## src/rtl/cpu_defs_pkg.sv

```systemverilog
// cpu_defs: shared fetch-state enum, widths, program bases, branch LUT table and opcodes.
package cpu_defs;
  localparam int PC_W = 11;
  localparam int LUT_IDX_W = 5;
  localparam int REL_W = 6;
  localparam int CNT_W = 16;
  localparam int LUT_N = 8;
  typedef enum logic [1:0] {IDLE, RUN, HALTED} fetch_state_e;
  localparam logic [LUT_N-1:0][PC_W-1:0] BRANCH_LUT = {
    11'h055, 11'h300, 11'h7FD, 11'h123, 11'h001, 11'h7FF, 11'h0A0, 11'h010
  };
  localparam logic [3:0] OP_NOP = 4'h0;
  localparam logic [3:0] OP_HALT = 4'h1;
  localparam logic [3:0] OP_BRA = 4'h2;
  localparam logic [3:0] OP_BRR = 4'h3;
  function automatic logic [PC_W-1:0] prog_base(input logic [1:0] sel);
    return sel == 2'd1 ? 11'h200 : sel == 2'd2 ? 11'h400 : 11'h000;
  endfunction
endpackage

```

## src/rtl/branch_lut.sv

```systemverilog
// branch_lut: combinational absolute branch target table; indices beyond the table give 0.
module branch_lut
  import cpu_defs::*;
(
  input  logic [LUT_IDX_W-1:0] idx_i,
  output logic [PC_W-1:0]      target_o
);
  assign target_o = (idx_i < LUT_IDX_W'(LUT_N)) ? BRANCH_LUT[idx_i[2:0]] : '0;
endmodule

```

## src/rtl/inst_fetch.sv

```systemverilog
// inst_fetch: PC/fetch sequencer for the instruction ROM; INST_FETCH_CNT_EN adds RetiredCnt.
module inst_fetch
  import cpu_defs::*;
(
  input  logic                 Clk,
  input  logic                 Reset,
  input  logic                 Start,
  input  logic [1:0]           ProgSel,
  input  logic                 Stall,
  input  logic                 Halt,
  input  logic                 BranchAbs,
  input  logic [LUT_IDX_W-1:0] BranchIdx,
  input  logic                 BranchRel,
  input  logic [REL_W-1:0]     RelOff,
  output logic [PC_W-1:0]      InstAddress,
  output logic                 Running,
  output logic                 Done,
  output logic                 Fault
`ifdef INST_FETCH_CNT_EN
  ,output logic [CNT_W-1:0]    RetiredCnt
`endif
);
  fetch_state_e state_q, state_d;
  logic [PC_W-1:0] pc_q, pc_d, lut_target;
  logic fault_q, fault_d;
  logic launch, advance;
  branch_lut u_lut (.idx_i(BranchIdx), .target_o(lut_target));
  assign launch = Start && state_q != RUN;
  assign advance = state_q == RUN && !Stall;
  always_comb begin
    state_d = state_q;
    pc_d = pc_q;
    fault_d = fault_q;
    if (launch) begin
      state_d = RUN;
      pc_d = prog_base(ProgSel);
      fault_d = 1'b0;
    end else if (advance) begin
      if (Halt) state_d = HALTED;
      else if (BranchAbs) pc_d = lut_target;
      else if (BranchRel) pc_d = pc_q + {{(PC_W-REL_W){RelOff[REL_W-1]}}, RelOff};
      else if (&pc_q) begin
        state_d = HALTED;
        fault_d = 1'b1;
      end else pc_d = pc_q + 1'b1;
    end
  end
  always_ff @(posedge Clk) begin
    if (Reset) begin
      state_q <= IDLE;
      pc_q <= '0;
      fault_q <= 1'b0;
    end else begin
      state_q <= state_d;
      pc_q <= pc_d;
      fault_q <= fault_d;
    end
  end
  assign InstAddress = pc_q;
  assign Running = state_q == RUN;
  assign Done = state_q == HALTED;
  assign Fault = fault_q;
`ifdef INST_FETCH_CNT_EN
  logic [CNT_W-1:0] cnt_q, cnt_d;
  assign cnt_d = launch ? '0 : (advance && !(&cnt_q)) ? cnt_q + 1'b1 : cnt_q;
  always_ff @(posedge Clk) cnt_q <= Reset ? '0 : cnt_d;
  assign RetiredCnt = cnt_q;
`endif
endmodule

```

## config.mk

```make
export PLATFORM = asap7
export DESIGN_NAME = inst_fetch
export DESIGN_NICKNAME = d
export VERILOG_FILES = /design/src/rtl/cpu_defs_pkg.sv /design/src/rtl/branch_lut.sv /design/src/rtl/inst_fetch.sv
export SDC_FILE = /design/constraint.sdc
export NUM_CORES = 1
export LEC_CHECK = 0
export ABC_AREA = 1
export BUFFER_PORTS_ARGS = -buffer_cell BUFx2_ASAP7_75t_R
export CAP_MARGIN = 20
export CORE_ASPECT_RATIO = 1.1
export CORE_MARGIN = 1
export CORE_UTILIZATION = 36
export CORNER = TC
export CTS_BUF_LIST = BUFx8_ASAP7_75t_R
export CTS_CLUSTER_DIAMETER = 15
export DETAILED_ROUTE_END_ITERATION = 12
export HOLD_SLACK_MARGIN = 2.0
export PLACE_DENSITY = 0.64
export SLEW_MARGIN = 30
export SYNTH_ARGS = -nofsm -noshare
export SYNTH_HDL_FRONTEND = slang
export SYNTH_SLANG_ARGS = --single-unit
```

## constraint.sdc

```tcl
# times in ps, capacitances in fF
create_clock -name Clk -period 730 [get_ports Clk]
set_clock_uncertainty 15 [all_clocks]
set_input_delay 73 -clock Clk [delete_from_list [all_inputs] [get_ports Clk]]
set_output_delay 73 -clock Clk [all_outputs]
set_load 5 [all_outputs]
```

* Word level (Yosys, flattened, before mapping)
Memories as Yosys holds them, arrays and structs flattened.
Cells that the tools add are included.
** Operators by class
- Magnitude comparators :: 2
- Reduce and logical (&&, ||, !) cells :: 12
- Mux-type cells :: 16
- Equality and inequality tests :: 11
- Bitwise gates (word level) :: 3
- Add/sub/neg operators :: 2
** Operator list (number)
- $mux W11 :: 10
- $reduce_and A15 Y1 :: 1
- $add A11 B1 Y11 const B :: 1
- $add A11 B11 Y11 :: 1
- $reduce_and A11 Y1 :: 1
- $mux W2 :: 4
- $reduce_and A4 Y1 :: 2
- $ne A3 B2 Y1 const B :: 2
- $lt A5 B4 Y1 const B :: 1
- $eq A2 B1 Y1 const B :: 2
- $eq A2 B2 Y1 const B :: 2
- $lt A3 B4 Y1 const B :: 1
- $ne A2 B1 Y1 const B :: 2
- $ne A2 B2 Y1 const B :: 2
- $ne A4 B4 Y1 const B :: 1
- $reduce_bool A2 Y1 :: 2
- $not A1 Y1 :: 3
- $reduce_and A3 Y1 :: 1
- $reduce_bool A3 Y1 :: 1
- $logic_and A1 B1 Y1 :: 2
- $mux W1 :: 2
- $reduce_or A2 Y1 :: 1
- $logic_not A1 Y1 :: 1
** Word-level totals
- Output and inout bits :: 14
- Memory bits (read-only) :: 88
- Memories kept :: 1
- Input bits :: 20
- Word-level logic and storage cells :: 51
- Bits in registers :: 14
** Memories
- (no name shown) :: words 8, bits a word 11, rd ports 1, clocked after memory_dff 0, write ports 0, RTL line branch_lut.sv:8 : assign target_o = (idx_i < LUT_IDX_W'(LUT_N)) ? BRANCH_LUT[idx_i[2:0]] : '0;

* Logic depth before layout (Yosys ltp)
Gate-level depths: netlist of run 1.
- Depth in word-level cells :: 7
- Depth in mapped cells :: 12
- Mapped depth without buffers :: 11

* Cells and area by module
Synthesis of run 1 repeated with hierarchy kept, for this count alone.
** Unflattened totals
- Cells, all modules :: 229
- Area total of the unflattened synthesis :: 25.282 um^2
** Modules (own cells, without submodules)
- inst_fetch :: seq. area each 4.082 um^2, area an instance 21.695 um^2, cells each 198, instances 1
- branch_lut :: seq. area each 0.000 um^2, area an instance 3.587 um^2, cells each 31, instances 1

* Least setup slack after synthesis of run 1
OpenSTA, ideal clock, no wires.
- Kind :: in2reg
- Start point :: input port BranchRel
- End point :: register pc_q[6], in the netlist InstAddress[6]
- Cell stages on the path :: 10
- Required time :: 693.5 ps
- Data arrival time :: 284.2 ps
- Path buffers :: 1
- Slack :: 409.3 ps
- Setup time :: 21.5 ps
- Path through :: BUFx12f -> AND2x2 -> INVx2 -> FAx1 -> INVx1 -> NOR3x1 -> OR3x1 -> AND3x1 -> OAI21x1 -> AOI21x1
** On the way
- Word-level cells in the longest chain between the ends :: 5
- Elaborated cells on any way between the ends :: 7
- Those cells by class :: 1 x eq/ne; 5 x mux; 1 x reduce/logical
** Ends and longest elaborated chain
- start: declaration :: RTL line inst_fetch.sv:13 : input logic BranchRel,
- $mux W11 :: RTL line inst_fetch.sv:41 : else if (BranchRel) pc_d = pc_q + {{(PC_W-REL_W){RelOff[REL_W-1]}}, RelOff};
- $mux W11 :: RTL line inst_fetch.sv:40 : else if (BranchAbs) pc_d = lut_target;
- $mux W11 :: RTL line inst_fetch.sv:39 : if (Halt) state_d = HALTED;
- $mux W11 :: RTL line inst_fetch.sv:38 : end else if (advance) begin
- $mux W11 :: RTL line inst_fetch.sv:34 : if (launch) begin
- end signal: assignment :: RTL line inst_fetch.sv:55 : pc_q <= pc_d;
- end: declaration :: RTL line inst_fetch.sv:24 : logic [PC_W-1:0] pc_q, pc_d, lut_target;
Several ways; a longest one is shown, not always the timed one. The select of a mux whose other input is x is not followed.
A chain may end at the register's enable or synchronous reset.

* Worst setup path in the final report of run 1
- Start point :: input port BranchRel
- End point :: register pc_q[9], in the netlist InstAddress[9]
The elaborated chain is that of the path after synthesis.

==> results of run 1 <==
## registers in the layout, summed over array words and instances, names as in the netlist
signal / cells
Fault: 1
state_q: 2
InstAddress: 11
## power breakdown
group / total, W / switching [W] / internal [W]
Combinational: 0.0000207 / 0.0000125 / 0.00000810
Sequential: 0.0000242 / 0.000000569 / 0.0000236
Clock: 0.0000220 / 0.00000806 / 0.0000140
## cell usage after synthesis, types with 2 or more instances
cell type	n	area [µm²]
AND3x1_ASAP7_75t_R	7	0.612
BUFx2_ASAP7_75t_R	2	0.146
NAND2x2_ASAP7_75t_R	4	0.583
INVx1_ASAP7_75t_R	28	1.22
OAI21x1_ASAP7_75t_R	20	2.33
AND2x2_ASAP7_75t_R	15	1.31
BUFx12f_ASAP7_75t_R	2	0.525
NOR2x1_ASAP7_75t_R	17	1.49
OA21x2_ASAP7_75t_R	12	1.22
NAND2x1_ASAP7_75t_R	22	1.92
OR3x1_ASAP7_75t_R	4	0.350
INVx2_ASAP7_75t_R	11	0.642
AO32x1_ASAP7_75t_R	4	0.467
XOR2x2_ASAP7_75t_R	11	1.76
NOR2x2_ASAP7_75t_R	2	0.292
DFFHQNx1_ASAP7_75t_R	14	4.08
NAND3x1_ASAP7_75t_R	4	0.642
AOI21x1_ASAP7_75t_R	24	2.80
XOR2x1_ASAP7_75t_R	3	0.525
AO21x1_ASAP7_75t_R	9	0.787
## cells by family after synthesis
family / after synthesis
adders and majority gates: 1
DFF: 14
AOI/OAI and AO/OA: 72
buffers and inverters: 46
xor gates and xnor gates: 14
and+or+nand+nor: 80
## metal layers
metal	vias up	global-route usage (%)
M1	792	-
M2	1000	13.2
M3	70	13.3
M4	18	1.55
M5	0	1.44
M6	0	0
M7	-	0
## cell usage in the layout, fill, tap and decap left out, types with 7 or more instances in the layout
cell                  Yosys  layout
AND2x2_ASAP7_75t_R       15      15
AND3x1_ASAP7_75t_R        7       7
AO21x1_ASAP7_75t_R        9       9
AOI21x1_ASAP7_75t_R      24      24
BUFx2_ASAP7_75t_R         2      33
DFFHQNx1_ASAP7_75t_R     14      14
INVx1_ASAP7_75t_R        28      28
INVx2_ASAP7_75t_R        11      11
NAND2x1_ASAP7_75t_R      22      22
NOR2x1_ASAP7_75t_R       17      17
OA21x2_ASAP7_75t_R       12      12
OAI21x1_ASAP7_75t_R      20      20
XOR2x2_ASAP7_75t_R       11      11
## metrics by stage
stage | util [%] | worst slack [ps]
floorplan | - | 409
global placement | 41.8 | 358
detailed placement | 41.8 | 359
CTS | 42.5 | 410
global route | 42.5 | 397
finish | 42.5 | 409
## layout make-up
cell class / count / area, µm² / share of cell area [%]
multi-input cells: 167 / 18.5 / 63.2
clock buffers: 3 / 0.525 / 1.79
inverters: 40 / 1.94 / 6.60
repair buffers: 33 / 2.41 / 8.19
well taps: 64 / 1.87 / 6.36
flip-flops and latches: 14 / 4.08 / 13.9
## worst paths after layout
check / start / to / slack (ps)
worst min-delay path: Reset / InstAddress[8] / 44
worst min register to register: Fault / Fault / 46
worst max-delay path: BranchRel / InstAddress[9] / 409
worst max register to register: InstAddress[2] / InstAddress[0] / 413
==> results by stage, run 1 <==
STA:
- For the finished layout, the period the worst path requires is 321 ps.
- Setup repair after global routing left no endpoint under its margin.
- The max-slew violation count is 0.
- The count of final hold-check violations is 0.
- The final setup TNS is 0 ps.
- The ratio of final minimum period to clock period is 43.9%.
- For the pin with the worst max-slew slack, the measured transition is 107 ps.
- Headroom to the max-slew limit came out at 66.5%.
- Hold is met by 44.3 ps.
- The setup-violating endpoint count in the final report is 0.
- Static timing analysis puts the maximum clock frequency at 3.12 GHz.

Pwr:
- The power density over cell area is 2280 nW/µm².
- The final total power is 0.0000668 W.
- IR analysis of the VDD net gives a maximum drop of 603 µV.
- The leakage power is 25.5 nW.

Yosys:
- Counting flops with an async set or reset pin after synthesis yields a share of 0%.
- The cell area that synthesis handed to floorplanning was 25.5 µm².
- The synthesized netlist devotes 31.6% of its cell area to compound gates.
- Summing the areas of all xor and xnor instances in the mapped netlist gives 8.99% of the synthesized area.
- The post-synthesis net count is 248.
- For this run, the register share of the synthesized area comes to 16.0%.
- For this run, the number of Yosys warnings is 1.
- Counting every instance in the synthesized netlist gives 227.
- Counting flops and latches in the post-synthesis netlist gives 14.
- Dividing the synthesized area by the synthesized cell count gives 0.112 µm².
- The count of unique library cells instantiated by Yosys is 32.
- After synthesis, the largest family of logic cells by area is compound AO/OA/AOI/OAI gates.
- The most used flip-flop cell after synthesis is DFFHQNx1_ASAP7_75t_R.
- Summing the areas of all fa, ha and maj instances in the mapped netlist gives 0.801% of the synthesized area.
- The simple-gate share of the synthesized area is 31.4%.

Global route:
- Entering global routing, the biggest net connects 14 pins.
- The first global-routing pass estimated 845 µm of wire.
- The number of global-route vias before repair is 1,877.
- The overall fraction of global-route tracks in use is 6.15%.
- Summed over all layers, the global routing overflow is 0.

Layout:
- Of the cells placed in the final design, the portion with a size suffix greater than 1 is 37.4%.
- Summing all non-filler instances in the final layout gives an area of 29.4 µm².
- The post-layout net count is 280.
- The number of antenna diodes in the final layout is 0.
- Once layout is complete, the cells apart from fillers number 321.
- The filler cell count in the final layout is 400.
- Compared with the post-synthesis result, the final layout area differs by 15.3%.

Drt:
- The number of DRC markers in iteration 0 is 18.
- The number of nets with antenna violations after detailed routing is 0.
- The via count is 1,880.
- Detailed routing placed a total of 32 µm of wire on M4.
- Dividing the detail-routed wire length by the instance count gives 1.61 µm.
- For this run, design rule violations remaining after detail routing come to 0.
- The total routed wire length on the M2 layer is 209 µm.
- In the routed layout, each cell is associated on average with a via count of 5.86.
- The final layout contains routed wiring with a total length of 516 µm.
- The detailed router used layers up to and including M5.
- The routed length on M3 is 258 µm.
- The detailed-routing iteration count for the pre-antenna-repair pass is 2.

Critical path:
- The sum of buffers and inverters on the critical path is 2.
- Data arrives at the worst endpoint at 336 ps.
- Counting buffers and inverters, the worst setup path is 11 cells deep.
- The maximum net fanout on the critical path is 13.
- The critical path endpoint category is a register.
- The setup path with the least slack is of type in -> reg.
- For the worst setup path, the data required time is 745 ps.
- The cell with the largest stage delay on the worst path is NAND2x2_ASAP7_75t_R.
- For this run, the slowest stage of the critical path takes 49 ps.
- On the critical path the largest part of the delay comes from simple AND/OR/NAND/NOR gates.
- For the worst flop-to-flop path, the logic depth is 6.
- The startpoint kind of the worst setup timing path is an input pin.
- Traced cell by cell, the critical path runs through BUFx2 -> NAND2x2 -> XOR2x2 -> AND2x2 -> INVx1 -> NOR2x1 -> AOI21x1 -> OAI21x1 -> NOR2x2 -> OAI21x1 -> AOI21x1.

Floorplanning:
- The chip height is 10.8 µm.
- From left edge to right edge, the die measures 10.0 µm.
- The placeable core region is 69.1 µm².
- The floorplan step defined a die boundary enclosing 108 µm².
- The effective utilization at floorplan is 36.9%.
- Row generation in the floorplan step produced 32 rows.
- The top-level port count is 34.

Place:
- After detailed placement, the total cell area comes to 28.8 µm².
- The total instance count after detailed placement is 318.
- The half-perimeter wire length of the detailed placement result is 451 µm.
- The final estimated routing congestion in global placement is 0.550.
- Buffers placed on the I/O ports in this run total 33.

Run status:
- The run finished with clean final reports.

Clocking:
- TritonCTS built the clock tree.
- The hold-fix buffer count after cts is 0.
- The clock insertion delay at the later pin of the skew report is 43 ps.
- In this run, CTS created clock tree buffers numbering 3.
- The maximum count of clock buffers along a single path is 2.
- The tree is rooted in a BUFx8_ASAP7_75t_R.
- In this run, post-CTS repair resized a total of 0 instances.
- The post-CTS setup buffer count is 0.
- The number of H-tree branching levels is 1.
- The register clock-pin slew on the reported worst setup and hold paths is 13 ps.
- The number of clock sinks is 14.

Run:
- The number of maximum-capacitance constraint violations is 0.

Worst hold path:
- The tightest min-delay check is of the in -> reg type.
- The worst hold path depth is 2.
(Power assumes the default switching activity.)
==> run 2, diff against run 1 <==
PLACE_DENSITY = 0.66   (was 0.64)
clock period = 285 ps   (was 730 ps; I/O delays follow)
==> results by stage, run 2 (synthesis results as in run 1) <==
Critical path:
- The slowest stage of the critical path belongs to the cell DFFHQNx1_ASAP7_75t_R.
- The maximum net fanout on the critical path is 6.
- Data arrives at the worst endpoint at 302 ps.
- The family of cells with the greatest summed delay on the critical path is simple AND/OR/NAND/NOR gates.
- The number of gates on the worst path with buffers counted is 8.
- The startpoint kind of the worst setup timing path is a register.
- The data required time at the worst endpoint is 309 ps.
- The path depth of the worst reg2reg path is 8.
- The most repeated library cell on the critical path is AND2x2_ASAP7_75t_R.
- The critical path class is reg -> reg.
- The signal on the critical path passes through INVx3 -> AND3x1 -> AND5x2 -> AOI21x1 -> BUFx3 -> AND2x2 -> AND2x2 -> OA21x2.
- The worst setup path is captured at a register.
- The largest incremental delay on the critical path is 59 ps.
- The sum of buffers and inverters on the critical path is 2.

Pwr:
- The final total power is 0.000184 W.
- Sequential cells burn 33.6% of the power.
- Of the total power, the share spent switching nets is 31.0%.
- The clock group share of total power is 31.2%.
- The relative contribution of combinational cells to total power is 35.2%.
- The total net switching power is 0.0000571 W.
- The highest ir drop seen on vdd is 2800 µV.
- The power density over cell area is 5490 nW/µm².
- Summed over all cells, the static leakage comes to 33.3 nW.
- The total internal power is 0.000127 W.

Drt:
- Summing over every cut layer, the via total after detailed routing is 2,090.
- The routed via count divided by cell count is 5.76.
- The detailed-routing iteration count for the pre-antenna-repair pass is 2.
- After the first detailed-routing iteration, the DRC count stood at 27.
- Dividing the detail-routed wire length by the instance count gives 1.51 µm.
- The detail route stage leaves a number of antenna-violating nets equal to 0.
- In the routed design, unresolved DRC markers number 0.
- The routed design has 548 µm of wire.

STA:
- In this run the tightest slew margin relative to its limit is 81.7%.
- The count of final hold-check violations is 0.
- The setup-violating endpoint count in the final report is 0.
- Hold timing on the final database bottoms out at a slack of 4.45 ps.
- The transition time of the tightest slew-check pin is 58.7 ps.
- Based on the critical path, the design can be clocked at up to 3.60 GHz.
- The final setup TNS is 0 ps.
- The worst path needs 278 ps of the cycle, external delays included.
- The ratio of final minimum period to clock period is 97.5%.
- The max-slew violation count was 0.

Floorplanning:
- The full die area is 108 µm².
- The placeable core region is 69.1 µm².
- The chip height is 10.8 µm.
- From left edge to right edge, the die measures 10.0 µm.
- The initial utilization of the core area, before any placement, comes to 36.9%.
- In this run the count of I/O pins placed on the die edge is 34.
- The number of standard-cell rows in the floorplan is 32.

Clocking:
- Clock-pin slew was measured on the worst setup and hold paths at 14 ps.
- The CTS buffer count is 3.
- The number of clock sinks is 14.
- No sink is reached through more buffers than the 2 on the longest clock path.
- The CTS tree is built.
- CTS placed an instance of BUFx8_ASAP7_75t_R at the clock tree root.
- The later pin in the worst-skew pair is clocked with a latency of 44 ps.
- The number of H-tree branching levels is 1.

Layout:
- The final layout contains 321 nets.
- The number of antenna diodes in the final layout is 0.
- Of the cells placed in the final design, the portion with a size suffix greater than 1 is 47.8%.
- The final core area utilization is 48.5%.
- Leaving out fill and tap cells, the most frequent cells in the layout are BUFx2_ASAP7_75t_R (34), BUFx3_ASAP7_75t_R (33), INVx1_ASAP7_75t_R (24), AOI21x1_ASAP7_75t_R (24), NAND2x1_ASAP7_75t_R (22).
- Relative to the synthesized area, the layout overhead comes to 31.5%.
- The register with the most flip-flops in the layout has 11 of them.
- With fillers left out, the area of the finished cells amounts to 33.5 µm².
- Leaving out fill and tap cells, the most frequent cell in the layout is BUFx2_ASAP7_75t_R.

Place:
- The instance area after placement is 32.6 µm².
- The half-perimeter wire length of the detailed placement result is 488 µm.
- The total of buffers placed on input and output ports is 33.
- The final estimated routing congestion in global placement is 0.555.

Global route:
- The overall fraction of global-route tracks in use is 6.61%.
- The remaining global-route overflow is 0.
- The number of global-route vias before repair was 2,095.
- The first global-routing pass estimated 913 µm of wire.
- Entering global routing, the biggest net connects 11 pins.

Worst hold path:
- The worst hold path was traced through 3 stages.
- The class of the tightest hold or removal check is in -> reg.

Run:
- The number of maximum-capacitance constraint violations is 0.

Run status:
- The run finished with clean final reports.
[run 2: changes by cell type in the layout (fill, tap and decap cells not counted), sizes merged]
cell / before / now
BUF: 36 / 77
INV: 40 / 41
[run 2: power by group through the flow]
stage                     sequential [W]  clock [W]  combinational, W
after floorplan                0.0000634          0         0.0000456
after global placement         0.0000635          0         0.0000640
after detailed placement       0.0000635          0         0.0000642
after CTS                      0.0000619  0.0000576         0.0000646
after global routing           0.0000618  0.0000595         0.0000676
final                          0.0000618  0.0000574         0.0000647
[run 2: cell type report]
| cell class | instances | area (µm²) |
|---|---|---|
| Fill cell | 406 | 35.6 |
| Multi-Input combinational cell | 167 | 18.5 |
| Timing Repair Buffer | 74 | 6.39 |
| Sequential cell | 14 | 4.10 |
| Inverter | 40 | 2.03 |
| Tap cell | 64 | 1.87 |
| Clock buffer | 3 | 0.525 |
| Clock inverter | 1 | 0.0437 |
[run 2: worst paths after layout]
check	start	to	slack [ps]
worst max-delay path	InstAddress[9]	InstAddress[3]	7
worst min-delay path	Halt	Fault	4
worst max register to register	InstAddress[9]	InstAddress[3]	7
worst min register to register	Fault	Fault	48
[run 2: repair_timing]
action / 4_1_cts / 5_1_grt
endpoints found under the hold margin: 7 / 0
gates resized for setup: 0 / 0
setup buffers: 0 / 3
endpoints found under the setup margin: 0 / 4
hold buffers: 1 / 0
[run 2: tightest hold or removal path, cell delays in order]
cell and delay (ps):
BUFx2_ASAP7_75t_R 15, OR3x1_ASAP7_75t_R 16, AOI211x1_ASAP7_75t_R 16
[run 2: metal layers]
layer  vias to the layer above  GRT usage, %  routed length [µm]
M7                           -             0                   0
M6                           0             0                   0
M5                           0          1.60                  17
M4                          17          1.59                  38
M3                          71          15.1                 291
M2                        1125          13.4                 201
M1                         877             -                   -
[run 2: through the flow]
step | setup WS, ps | instances
finish | 7.05 | 363
detailed placement | -18.4 | 355
CTS | 2.25 | 360
global route | -0.400 | 363
floorplan | -21.4 | 227
global placement | -15.4 | 355
==> run 3, diff against run 2 <==
PLACE_DENSITY = 0.64   (was 0.66)
clock period = 340 ps   (was 285 ps; I/O delays follow)
==> results by stage, run 3 (synthesis results as in run 1) <==
Run status:
- The run finished with clean final reports.

STA:
- The transition time of the tightest slew-check pin is 77.4 ps.
- The time the worst path needs with I/O delays and setup is 303 ps.
- The count of final hold-check violations is 0.
- The worst pin sits at a relative slew slack of 75.8%.
- The max-slew violation count is 0.
- The ratio of final minimum period to clock period is 89.1%.
- Setup repair after global routing left no endpoint under its margin.
- The fmax is 3.30 GHz.
- Summed over all failing endpoints, the final setup total negative slack is 0 ps.
- Setup violations remaining at the end of the flow were counted as 0.
- The post-route worst hold slack is 6.68 ps.

Layout:
- The area growth from synthesis to layout is 18.0%.
- In the final design database the tool counted 286 nets.
- The library cell used most frequently in the layout, excluding fill and tap cells, is BUFx2_ASAP7_75t_R.
- The fraction of layout instances using a drive strength above 1 is 39.0%.
- The sequential cells in the finished layout cover a total of 4.08 µm².
- The total area of multi-input combinational cells is 18.5 µm².
- The filler cells instantiated in the layout total 368.
- The register with the most flip-flops in the layout has 11 of them.
- 0 antenna diodes ended up in the layout.
- The final instance area is 30.1 µm².
- In the layout the commonest cells are BUFx2_ASAP7_75t_R (33), INVx1_ASAP7_75t_R (28), AOI21x1_ASAP7_75t_R (24).

Floorplanning:
- The initialized floorplan defines 32 standard-cell rows.
- The effective utilization at floorplan is 36.9%.
- The die covers 108 µm².
- In this run the standard cell core region covers 69.1 µm².
- The die is 10.0 µm wide.
- The top-level port count is 34.
- The die is 10.8 µm tall.

Critical path:
- The worst setup path is captured at a register.
- The critical path class is reg -> reg.
- The family of cells with the greatest summed delay on the critical path is compound AO/OA/AOI/OAI gates.
- STA classifies the critical path startpoint as a register.
- For the worst setup path, the data arrival time is 319 ps.
- Walking the worst path, the cells encountered are INVx1 -> AND5x1 -> AOI21x1 -> AOI21x1 -> BUFx3 -> AOI21x1 -> AOI21x1.
- The data required time at the worst endpoint is 356 ps.
- The most repeated library cell on the critical path is AOI21x1_ASAP7_75t_R.
- The sum of buffers and inverters on the critical path is 2.
- The cell with the largest stage delay on the worst path is DFFHQNx1_ASAP7_75t_R.
- The maximum net fanout on the critical path is 6.
- The largest incremental delay on the critical path is 65 ps.

Pwr:
- Across the VDD grid, the largest voltage drop is 1410 µV.
- The power density over cell area is 5200 nW/µm².
- The leakage power is 26.6 nW.

Place:
- The half-perimeter wire length of the detailed placement result is 466 µm.
- During placement, the flow inserted port buffers numbering 33.
- The congestion estimate from routability-driven global placement came to 0.559.
- Once placement finished, the instance area stood at 29.4 µm².

Drt:
- The first detailed-routing pass ran for 4 iterations.
- The routed design uses 39 µm of M4 wire.
- The total routed wirelength is 544 µm.
- After the first detailed-routing iteration, the DRC count stood at 8.
- The remaining design rule violation count is 0.
- The routed via count divided by cell count is 6.01.
- Routed signal wires occupy layers up through M5.
- The detailed router put a total of 217 µm of wire on M2.
- The detail route stage leaves a number of antenna-violating nets equal to 0.
- The routed layout has 1,972 vias.
- The routed length on M3 is 269 µm.
- Dividing the detail-routed wire length by the instance count gives 1.66 µm.

Clocking:
- TritonCTS built the clock tree.
- The hold-fix buffer count after cts is 0.
- The number of clock sinks is 14.
- The post-CTS resize count is 0.
- The tree is rooted in a BUFx8_ASAP7_75t_R.
- The clock insertion delay at the later pin of the skew report is 44 ps.
- The post-CTS setup buffer count is 0.
- Clock tree synthesis inserted a total of 3 buffers.
- The register clock-pin slew on the reported worst setup and hold paths is 14 ps.
- Counting along the longest clock path gives a buffer depth of 2.
- CTS built an H-tree with a depth of 1.

Global route:
- The first global-routing pass estimated 896 µm of wire.
- The number of global-route vias before repair is 1,948.
- Entering global routing, the biggest net connects 14 pins.
- Global routing finished with a remaining overflow of 0.
- The overall fraction of global-route tracks in use is 6.55%.

Worst hold path:
- The class of the tightest hold or removal check is in -> reg.

Run:
- The tool flagged a number of max-cap violations equal to 0.
[run 3: changes by cell type in the layout (fill, tap and decap cells not counted)]
cell,previous run,this run
BUFx3_ASAP7_75t_R,33,6
BUFx6f_ASAP7_75t_R,7,0
INVx1_ASAP7_75t_R,24,28
INVx2_ASAP7_75t_R,15,11
BUFx2_ASAP7_75t_R,34,33
BUFx8_ASAP7_75t_R,3,4
DFFHQNx1_ASAP7_75t_R,13,14
DFFHQNx2_ASAP7_75t_R,1,0
INVx3_ASAP7_75t_R,2,1
[run 3: area by class of cell]
cell class / count / share of cell area [%]
clock buffer: 4 / 2.33
inverter: 40 / 6.45
multi-input combinational: 167 / 61.7
sequential: 14 / 13.6
tap: 64 / 6.21
timing repair buffer: 39 / 9.75
[run 3: worst paths after layout]
check,startpoint,endpoint,slack [ps],depth (start not counted)
setup reg to reg,InstAddress[2],InstAddress[10],37,7
setup / recovery,InstAddress[2],InstAddress[10],37,7
hold / removal,Reset,InstAddress[9],7,2
hold reg to reg,Fault,Fault,47,1
[run 3: power breakdown]
part	total (W)	internal (W)	switching, W	leakage [nW]
Clock	0.0000585	0.0000397	0.0000187	0.955
Combinational	0.0000460	0.0000185	0.0000275	22.6
Sequential	0.0000517	0.0000506	0.00000118	3.08
Total	0.000156	0.000109	0.0000474	26.6
[run 3: per-layer routing]
layer	vias to the layer above	GRT usage [%]
M1	806	-
M6	0	0
M7	-	0
M5	0	1.68
M2	1065	14.0
M3	82	14.0
M4	19	1.82
[run 3: per-stage QoR]
| step | std cells | total power [W] | util (%) | setup WS [ps] |
|---|---|---|---|---|
| 2_1_floorplan | 227 | 0.0000908 | - | 29.0 |
| 3_3_place_gp | 324 | 0.0000992 | 42.5 | 24.3 |
| 3_5_place_dp | 324 | 0.0000993 | 42.5 | 22.4 |
| 4_1_cts | 328 | 0.000157 | 43.5 | 36.3 |
| 5_1_grt | 328 | 0.000160 | 43.5 | 25.3 |
| 6_report | 328 | 0.000156 | 43.5 | 37.0 |
